===== config.mk =====
export PLATFORM = ihp-sg13g2
export DESIGN_NAME = eviction_write_buffer
export DESIGN_NICKNAME = d
export VERILOG_FILES = /design/src/rtl/eviction_write_buffer_pkg.sv /design/src/rtl/ewb_match.sv /design/src/rtl/eviction_write_buffer.sv
export SDC_FILE = /design/constraint.sdc
export NUM_CORES = 2
export LEC_CHECK = 0
export BUFFER_PORTS_ARGS = -buffer_cell sg13g2_buf_2
export CORE_MARGIN = 25
export CORE_UTILIZATION = 50
export DETAILED_ROUTE_END_ITERATION = 8
export PLACE_DENSITY = 0.84
export RECOVER_POWER = 25
export SYNTH_ARGS = -nofsm -noshare
export SYNTH_HDL_FRONTEND = slang
export SYNTH_SLANG_ARGS = --single-unit

===== constraint.sdc =====
create_clock -name clk -period 4.5 [get_ports clk]
set_input_delay 0.45 -clock clk [delete_from_list [all_inputs] [get_ports clk]]
set_output_delay 0.45 -clock clk [all_outputs]
set_load 0.05 [all_outputs]

===== src/rtl/eviction_write_buffer_pkg.sv =====
// Shared types for the eviction write buffer.
//   cacheline_t : one 256-bit cache line
//   line_tag_t  : line address bits [31:5]
//   ewb_state_t : buffer controller states
package rv32i_types;

    typedef logic [255:0] cacheline_t;
    typedef logic [26:0]  line_tag_t;

    typedef enum logic [1:0] {
        IDLE,
        DRAIN,
        READ_MISS,
        RESP
    } ewb_state_t;

endpackage


===== src/rtl/ewb_match.sv =====
// Combinational tag CAM for the eviction write buffer.
// Ports:
//   i_tags  : tag of every entry
//   i_valid : valid bit of every entry
//   i_qtag  : query tag (request address [31:5])
//   o_hit   : some valid entry holds i_qtag
//   o_idx   : encoded index of that entry (0 when no hit)
// Writes coalesce, so at most one entry can match.
module ewb_match
    import rv32i_types::*;
#(
    parameter  int DEPTH = 4,
    localparam int IW    = (DEPTH > 1) ? $clog2(DEPTH) : 1
) (
    input  line_tag_t [DEPTH-1:0] i_tags,
    input  logic      [DEPTH-1:0] i_valid,
    input  line_tag_t             i_qtag,
    output logic                  o_hit,
    output logic      [IW-1:0]    o_idx
);

    always_comb begin
        o_hit = 1'b0;
        o_idx = '0;
        for (int i = 0; i < DEPTH; i++) begin
            if (i_valid[i] && (i_tags[i] == i_qtag)) begin
                o_hit = 1'b1;
                o_idx = IW'(i);
            end
        end
    end

endmodule


===== src/rtl/eviction_write_buffer.sv =====
// Victim/eviction write buffer between the cache-side arbiter and the
// 256-bit cacheline adapter. Dirty lines are absorbed in one cycle into a
// circular FIFO and drained oldest-first while the upstream is quiet.
// Reads are served from the buffer on a hit, otherwise forwarded to memory.
// Ports:
//   clk, reset_n                     : clock, async active-low reset
//   req_read/req_write/req_addr/
//   req_wdata/req_rdata/req_resp     : upstream line interface
//   mem_read/mem_write/mem_addr/
//   mem_wdata/mem_rdata/mem_resp     : cacheline adapter interface
//   ewb_count                        : occupied entries
// BYPASS=1 gives a registered pass-through with no storage.
module eviction_write_buffer
    import rv32i_types::*;
#(
    parameter  int DEPTH  = 4,
    parameter  bit BYPASS = 1'b0,
    localparam int IW     = (DEPTH > 1) ? $clog2(DEPTH) : 1,
    localparam int CW     = $clog2(DEPTH + 1)
) (
    input  logic          clk,
    input  logic          reset_n,
    input  logic          req_read,
    input  logic          req_write,
    input  logic [31:0]   req_addr,
    input  logic [255:0]  req_wdata,
    output logic [255:0]  req_rdata,
    output logic          req_resp,
    output logic          mem_read,
    output logic          mem_write,
    output logic [31:0]   mem_addr,
    output logic [255:0]  mem_wdata,
    input  logic [255:0]  mem_rdata,
    input  logic          mem_resp,
    output logic [CW-1:0] ewb_count
);

    ewb_state_t            r_state, w_next_state;
    logic      [IW-1:0]    r_head, r_tail;
    logic      [CW-1:0]    r_count;
    logic      [DEPTH-1:0] r_valid;
    line_tag_t [DEPTH-1:0] r_tag;
    cacheline_t [DEPTH-1:0] r_line;
    cacheline_t            r_rdata;
    logic                  r_mem_read, r_mem_write;
    logic      [31:0]      r_mem_addr;
    cacheline_t            r_mem_wdata;

    line_tag_t             w_qtag;
    logic                  w_hit, w_full;
    logic      [IW-1:0]    w_hit_idx;
    logic                  w_ld_hit, w_ld_mem, w_push, w_coalesce, w_pop;
    logic                  w_start_read, w_start_drain, w_start_bwrite, w_mem_done;
    logic                  w_unused;

    function automatic logic [IW-1:0] ptr_inc(input logic [IW-1:0] p);
        return (p == IW'(DEPTH - 1)) ? '0 : p + 1'b1;
    endfunction

    assign w_qtag   = req_addr[31:5];
    assign w_full   = (r_count == CW'(DEPTH));
    assign w_unused = ^req_addr[4:0];

    ewb_match #(.DEPTH(DEPTH)) u_match (
        .i_tags  (r_tag),
        .i_valid (r_valid),
        .i_qtag  (w_qtag),
        .o_hit   (w_hit),
        .o_idx   (w_hit_idx)
    );

    always_comb begin
        w_next_state   = r_state;
        w_ld_hit       = 1'b0;
        w_ld_mem       = 1'b0;
        w_push         = 1'b0;
        w_coalesce     = 1'b0;
        w_pop          = 1'b0;
        w_start_read   = 1'b0;
        w_start_drain  = 1'b0;
        w_start_bwrite = 1'b0;
        w_mem_done     = 1'b0;
        case (r_state)
            IDLE: begin
                if (BYPASS) begin
                    if (req_read) begin
                        w_start_read = 1'b1;
                        w_next_state = READ_MISS;
                    end else if (req_write) begin
                        w_start_bwrite = 1'b1;
                        w_next_state   = DRAIN;
                    end
                end else if (req_read && w_hit) begin
                    w_ld_hit     = 1'b1;
                    w_next_state = RESP;
                end else if (req_read) begin
                    w_start_read = 1'b1;
                    w_next_state = READ_MISS;
                end else if (req_write && w_hit) begin
                    w_coalesce   = 1'b1;
                    w_next_state = RESP;
                end else if (req_write && !w_full) begin
                    w_push       = 1'b1;
                    w_next_state = RESP;
                end else if (r_count != '0) begin
                    // Full-miss write or quiet upstream: drain the oldest line.
                    // A stalled write is retried in the IDLE after the drain.
                    w_start_drain = 1'b1;
                    w_next_state  = DRAIN;
                end
            end
            READ_MISS: begin
                if (mem_resp) begin
                    w_ld_mem     = 1'b1;
                    w_mem_done   = 1'b1;
                    w_next_state = RESP;
                end
            end
            DRAIN: begin
                if (mem_resp) begin
                    w_mem_done = 1'b1;
                    if (BYPASS) begin
                        w_ld_mem     = 1'b1;
                        w_next_state = RESP;
                    end else begin
                        w_pop        = 1'b1;
                        w_next_state = IDLE;
                    end
                end
            end
            RESP:    w_next_state = IDLE;
            default: w_next_state = IDLE;
        endcase
    end

    always_ff @(posedge clk or negedge reset_n) begin
        if (!reset_n) begin
            r_state     <= IDLE;
            r_head      <= '0;
            r_tail      <= '0;
            r_count     <= '0;
            r_valid     <= '0;
            r_rdata     <= '0;
            r_mem_read  <= 1'b0;
            r_mem_write <= 1'b0;
            r_mem_addr  <= '0;
            r_mem_wdata <= '0;
        end else begin
            r_state <= w_next_state;
            if (w_ld_hit) r_rdata <= r_line[w_hit_idx];
            if (w_ld_mem) r_rdata <= mem_rdata;
            if (w_mem_done) begin
                r_mem_read  <= 1'b0;
                r_mem_write <= 1'b0;
            end
            if (w_start_read) begin
                r_mem_read <= 1'b1;
                r_mem_addr <= {req_addr[31:5], 5'b0};
            end
            if (w_start_bwrite) begin
                r_mem_write <= 1'b1;
                r_mem_addr  <= {req_addr[31:5], 5'b0};
                r_mem_wdata <= req_wdata;
            end
            if (w_start_drain) begin
                r_mem_write <= 1'b1;
                r_mem_addr  <= {r_tag[r_head], 5'b0};
                r_mem_wdata <= r_line[r_head];
            end
            if (w_push) begin
                r_valid[r_tail] <= 1'b1;
                r_tail          <= ptr_inc(r_tail);
                r_count         <= r_count + 1'b1;
            end
            // The head leaves only once memory has acknowledged it.
            if (w_pop) begin
                r_valid[r_head] <= 1'b0;
                r_head          <= ptr_inc(r_head);
                r_count         <= r_count - 1'b1;
            end
        end
    end

    // Line storage needs no reset: valid bits gate every use.
    always_ff @(posedge clk) begin
        if (w_push) begin
            r_tag[r_tail]  <= w_qtag;
            r_line[r_tail] <= req_wdata;
        end
        if (w_coalesce) r_line[w_hit_idx] <= req_wdata;
    end

    assign req_rdata = r_rdata;
    assign req_resp  = (r_state == RESP);
    assign mem_read  = r_mem_read;
    assign mem_write = r_mem_write;
    assign mem_addr  = r_mem_addr;
    assign mem_wdata = r_mem_wdata;
    assign ewb_count = r_count;

    a_rd_wr_excl: assert property (@(posedge clk) disable iff (!reset_n)
        !(req_read && req_write));

endmodule


==> qor.log <==
INFO  critical_path  cp.arrival=3.78ns
INFO  worst_hold_path hp-class=in2reg
INFO  cts            cts.clk_slew.worst_paths=0.03ns
INFO  sta            fin_skew=0.0174ns
INFO  global_routing maximum_number_of_pins_on_one_net_before_global_route_repair=17
INFO  placed_design  place_congestion=0.627
INFO  sta            hold_viol=0
INFO  sta            hold_slack=0.202ns
INFO  run_status     run_status=finished, violations left
INFO  global_routing groute.usage.overall=12.5%
INFO  synth          mappedNetlistArea=0.149mm2
INFO  global_routing globalRoute.totalOverflow=0
INFO  sta            final-setup-viol-count=0
INFO  route          detail_route.vias_per_cell=6.66
INFO  route          drt-total-wl=361,000um
INFO  floorplan      io_pins=1,099
INFO  sta            worst_rel_slew_slack=51.6%
INFO  critical_path  timing.rr.start=r_tag[63]
INFO  synth          synth.yosys.seq_area_share=55.4%
INFO  floorplan      dieArea=0.355mm2
INFO  sta            totalNegativeSetupSlack=0ns
INFO  critical_path  critPathRequiredTime=4.83ns
INFO  power_and_ir_drop maximum_resistive_drop_on_vdd=0.00741V
INFO  critical_path  reg2regPathDepth=12
INFO  cts            worst_skew_pair.late_latency=0.46ns
INFO  critical_path  cp-end-kind=register
INFO  cts            cts-buffers-inserted=260
INFO  critical_path  setup.reg_to_reg.worst_slack=1.05ns
INFO  job            drv_cap=0
INFO  global_routing grt_first_pass_wirelength=514,000um
INFO  critical_path  path_delay_family=simple AND/OR/NAND/NOR gates
INFO  floorplan      row_count=144
INFO  floorplan      chipWidth=596um
INFO  cts            cts-root-buf=sg13g2_buf_16
INFO  synth          synth_ff_type=sg13g2_dfrbpq_1
INFO  power_and_ir_drop leakage=8930nW
INFO  placed_design  placed_cells=8,790
INFO  critical_path  critical_path_fanouts_max=8
INFO  sta            drv_fanout=2
INFO  synth          synth-warning-count=1
INFO  route          drt_pre_antenna_iters=5
INFO  route          remaining_drc_errors=0
INFO  worst_hold_path min_delay_worst_endpoint=req_rdata[214]
INFO  cells_and_area finalNonFillerCells=9,069
INFO  sta            timing_worst_slew_pin_value=1.21ns
INFO  cells_and_area fill_cells=13,607
INFO  run_status     failing_checks=fanout limit
INFO  floorplan      dieHeight=596um
INFO  global_routing vias_in_the_first_global_route=60,618
INFO  sta            grt_setup_unrepaired=false
INFO  critical_path  setup.worst_path.start=r_tag[63]
INFO  synth          postSynthRegisterBits=1,686
INFO  power_and_ir_drop p_per_area=357mW/mm2
INFO  cells_and_area finish.utilization=59.7%
INFO  cts            tritoncts=built
INFO  cells_and_area fraction_of_layout_cells_with_a_size_suffix_above_1=13.2%
INFO  route          dr_total_vias=60,443
INFO  synth          synth.distinct_cells=36
INFO  floorplan      core_region_area=0.297mm2
INFO  cts            cts.htree.levels=5
INFO  critical_path  cp_num_buf_inv=4
INFO  cts            post_cts_resized=0
INFO  cts            clkSinkCount=1,686
INFO  critical_path  crit_path_max_cell_delay=0.94ns
INFO  cts            maximum_root_to_sink_buffer_count=4
INFO  critical_path  regToRegEndpoint=mem_wdata[39]
INFO  worst_hold_path min_path_cells=3
INFO  global_routing grt_antenna_before_repair=7
INFO  floorplan      effective_utilization_at_floorplan=50.2%
INFO  critical_path  crit_path_top_delay_cell=sg13g2_nor2b_1
INFO  critical_path  criticalPathCategory=reg2reg
INFO  sta            finalCritPeriodShare=76.6%
INFO  placed_design  dpl.hpwl=280,000um
INFO  sta            slew_violations=0
INFO  synth          synthCells=6,248
INFO  cells_and_area layout.nets=9,602
INFO  cells_and_area area_growth=18.9%
INFO  route          final_antenna_net_count=0
INFO  worst_hold_path hp-start=mem_rdata[214]
INFO  critical_path  worstPathCellList=xnor2_1, nand4_1, nor4_2, nand2_1, nand4_1, buf_1, o21ai_1, nor2b_1, buf_4, buf_2, buf_1, mux2_1
INFO  sta            max_freq=0.290GHz
INFO  synth          synth.avg_cell_area=23.9um2
INFO  route          dr.first_iter.drc_count=4,480
INFO  placed_design  buffer_ports.inserted=1,088
INFO  floorplan      tap_cells=0
INFO  critical_path  critical_path.startpoint_type=register
INFO  sta            time_the_final_worst_path_needs_with_i_o_delays_and_setup=3.45ns
INFO  route          routed_wire_length_per_instance=39.9um
==> final cells by class <==
cell class                      instances  area [um2]  area share [%]
Antenna cell                            3        16.3         0.00922
Inverter                                5        27.2          0.0154
Sequential cell                      1686       82600            46.6
Clock buffer                          273       12400            6.99
Timing Repair Buffer                 1962       16000            9.06
Clock inverter                          2        10.9         0.00614
Tie cell                             1137        8250            4.66
Multi-Input combinational cell       4001       57900            32.7
==> metal layers <==
metal | vias to the layer above | wire, um | global-route usage, %
Metal5 | - | 365 | 0.0161
Metal4 | 42 | 19700 | 0.953
Metal3 | 2285 | 155000 | 19.2
Metal2 | 29218 | 187000 | 31.1
Metal1 | 28898 | - | -
==> cell families after synthesis <==
| family | after synthesis | synth area share (%) |
|---|---|---|
| AOI/OAI and AO/OA | 1043 | 6.97 |
| and+or+nand+nor | 1123 | 5.97 |
| xor gates and xnor gates | 110 | 1.07 |
| DFF | 1686 | 55.4 |
| other | 2 | 0.00974 |
| buffers and inverters | 559 | 5.78 |
| muxes | 1725 | 24.8 |
==> synth_stat cells, types with 4 or more instances <==
master              n  area (um2)
sg13g2_buf_1      212        1540
sg13g2_buf_4       75        1090
sg13g2_nor3_1       5        45.4
sg13g2_xor2_1      16         232
sg13g2_nand2_1     13        94.3
sg13g2_xnor2_1     94        1360
sg13g2_inv_1        5        27.2
sg13g2_nor2b_1    262        2380
sg13g2_a22oi_1    514        5580
sg13g2_dfrbpq_1  1686       82600
sg13g2_nor4_1       4        43.5
sg13g2_a21oi_1      6        54.4
sg13g2_nand2b_1     8        72.6
sg13g2_nor2_1     777        5640
sg13g2_nand4_1     29         316
sg13g2_buf_8       86        2030
sg13g2_o21ai_1    520        4720
sg13g2_mux2_1    1442       26200
sg13g2_buf_2      118        1070
sg13g2_buf_16      63        2860
sg13g2_mux4_1     283       10800
sg13g2_and2_1       6        54.4
==> worst reg2reg max path: cells and delay by family, from the launching register on <==
kind / cells / stage delay, ns
xor+xnor: 1 / 0.17
flops: 1 / 0.20
compound gates: 1 / 0.11
simple gates: 5 / 1.50
mux: 1 / 0.22
buf+inv: 4 / 1.13
==> timing repair <==
item / 4_1_cts / 5_1_grt
hold buffers: 0 / 1
hold endpoints to repair: 0 / 1
setup buffers: 0 / 0
==> sequential cells by signal (all words and copies together), names as in the netlist <==
signal and cells:
r_valid 4, mem_read 1, mem_wdata 256, mem_addr 27
mem_write 1, r_line 1024, r_state 2, req_rdata 256
ewb_count 3, r_head 2, r_tag 108, r_tail 2
==> report_power, final <==
part	switching [mW]	total, mW	internal, mW
Sequential	3.16	32.3	29.1
Combinational	9.43	17.5	8.10
Clock	4.58	13.4	8.82
==> through the flow <==
stage	cell area, um2	power [mW]	worst slack (ns)
final	177000	63.2	1.05
after global routing	177000	65.1	0.638
after CTS	178000	63.2	0.842
after detailed placement	165000	49.7	0.368
after global placement	165000	49.1	0.435
after floorplan	157000	44.2	2.47
==> layout by cell type (no fill, tap or decap), types with 2 or more instances in the layout <==
master            netlist  routed
sg13g2_nand2_2          2       2
sg13g2_and2_1           6       6
sg13g2_nor4_2           3       3
sg13g2_tiehi            1    1132
sg13g2_dfrbpq_1      1686    1686
sg13g2_antennanp        0       3
sg13g2_nor3_2           3       3
sg13g2_buf_2          118     904
sg13g2_mux2_1        1442    1442
sg13g2_a21oi_1          6       6
sg13g2_xnor2_1         94      94
sg13g2_nand3_1          3       3
sg13g2_nor3_1           5       5
sg13g2_nor2b_1        262     262
sg13g2_a221oi_1         2       2
sg13g2_nand4_1         29      29
sg13g2_o21ai_1        520     520
sg13g2_xor2_1          16      16
sg13g2_inv_1            5       7
sg13g2_a22oi_1        514     514
sg13g2_or2_1            3       3
sg13g2_mux4_1         283     283
sg13g2_buf_16          63     274
sg13g2_tielo            1       5
sg13g2_nand2_1         13      13
sg13g2_buf_1          212    1042
sg13g2_buf_4           75      12
sg13g2_buf_8           86       2
sg13g2_nor2_1         777     777
sg13g2_nor4_1           4       4
sg13g2_nand2b_1         8       8
==> how the worst max path moves through the flow <==
stage	end	slack, ns	depth (start not counted)
finish	mem_wdata[39]	1.05	12
global route	mem_wdata[39]	0.64	12
CTS	mem_addr[11]	0.84	12
detailed placement	mem_wdata[39]	0.37	14
global placement	mem_wdata[38]	0.43	14
floorplan	r_line[517]	2.47	15
(Power assumes the default switching activity.)
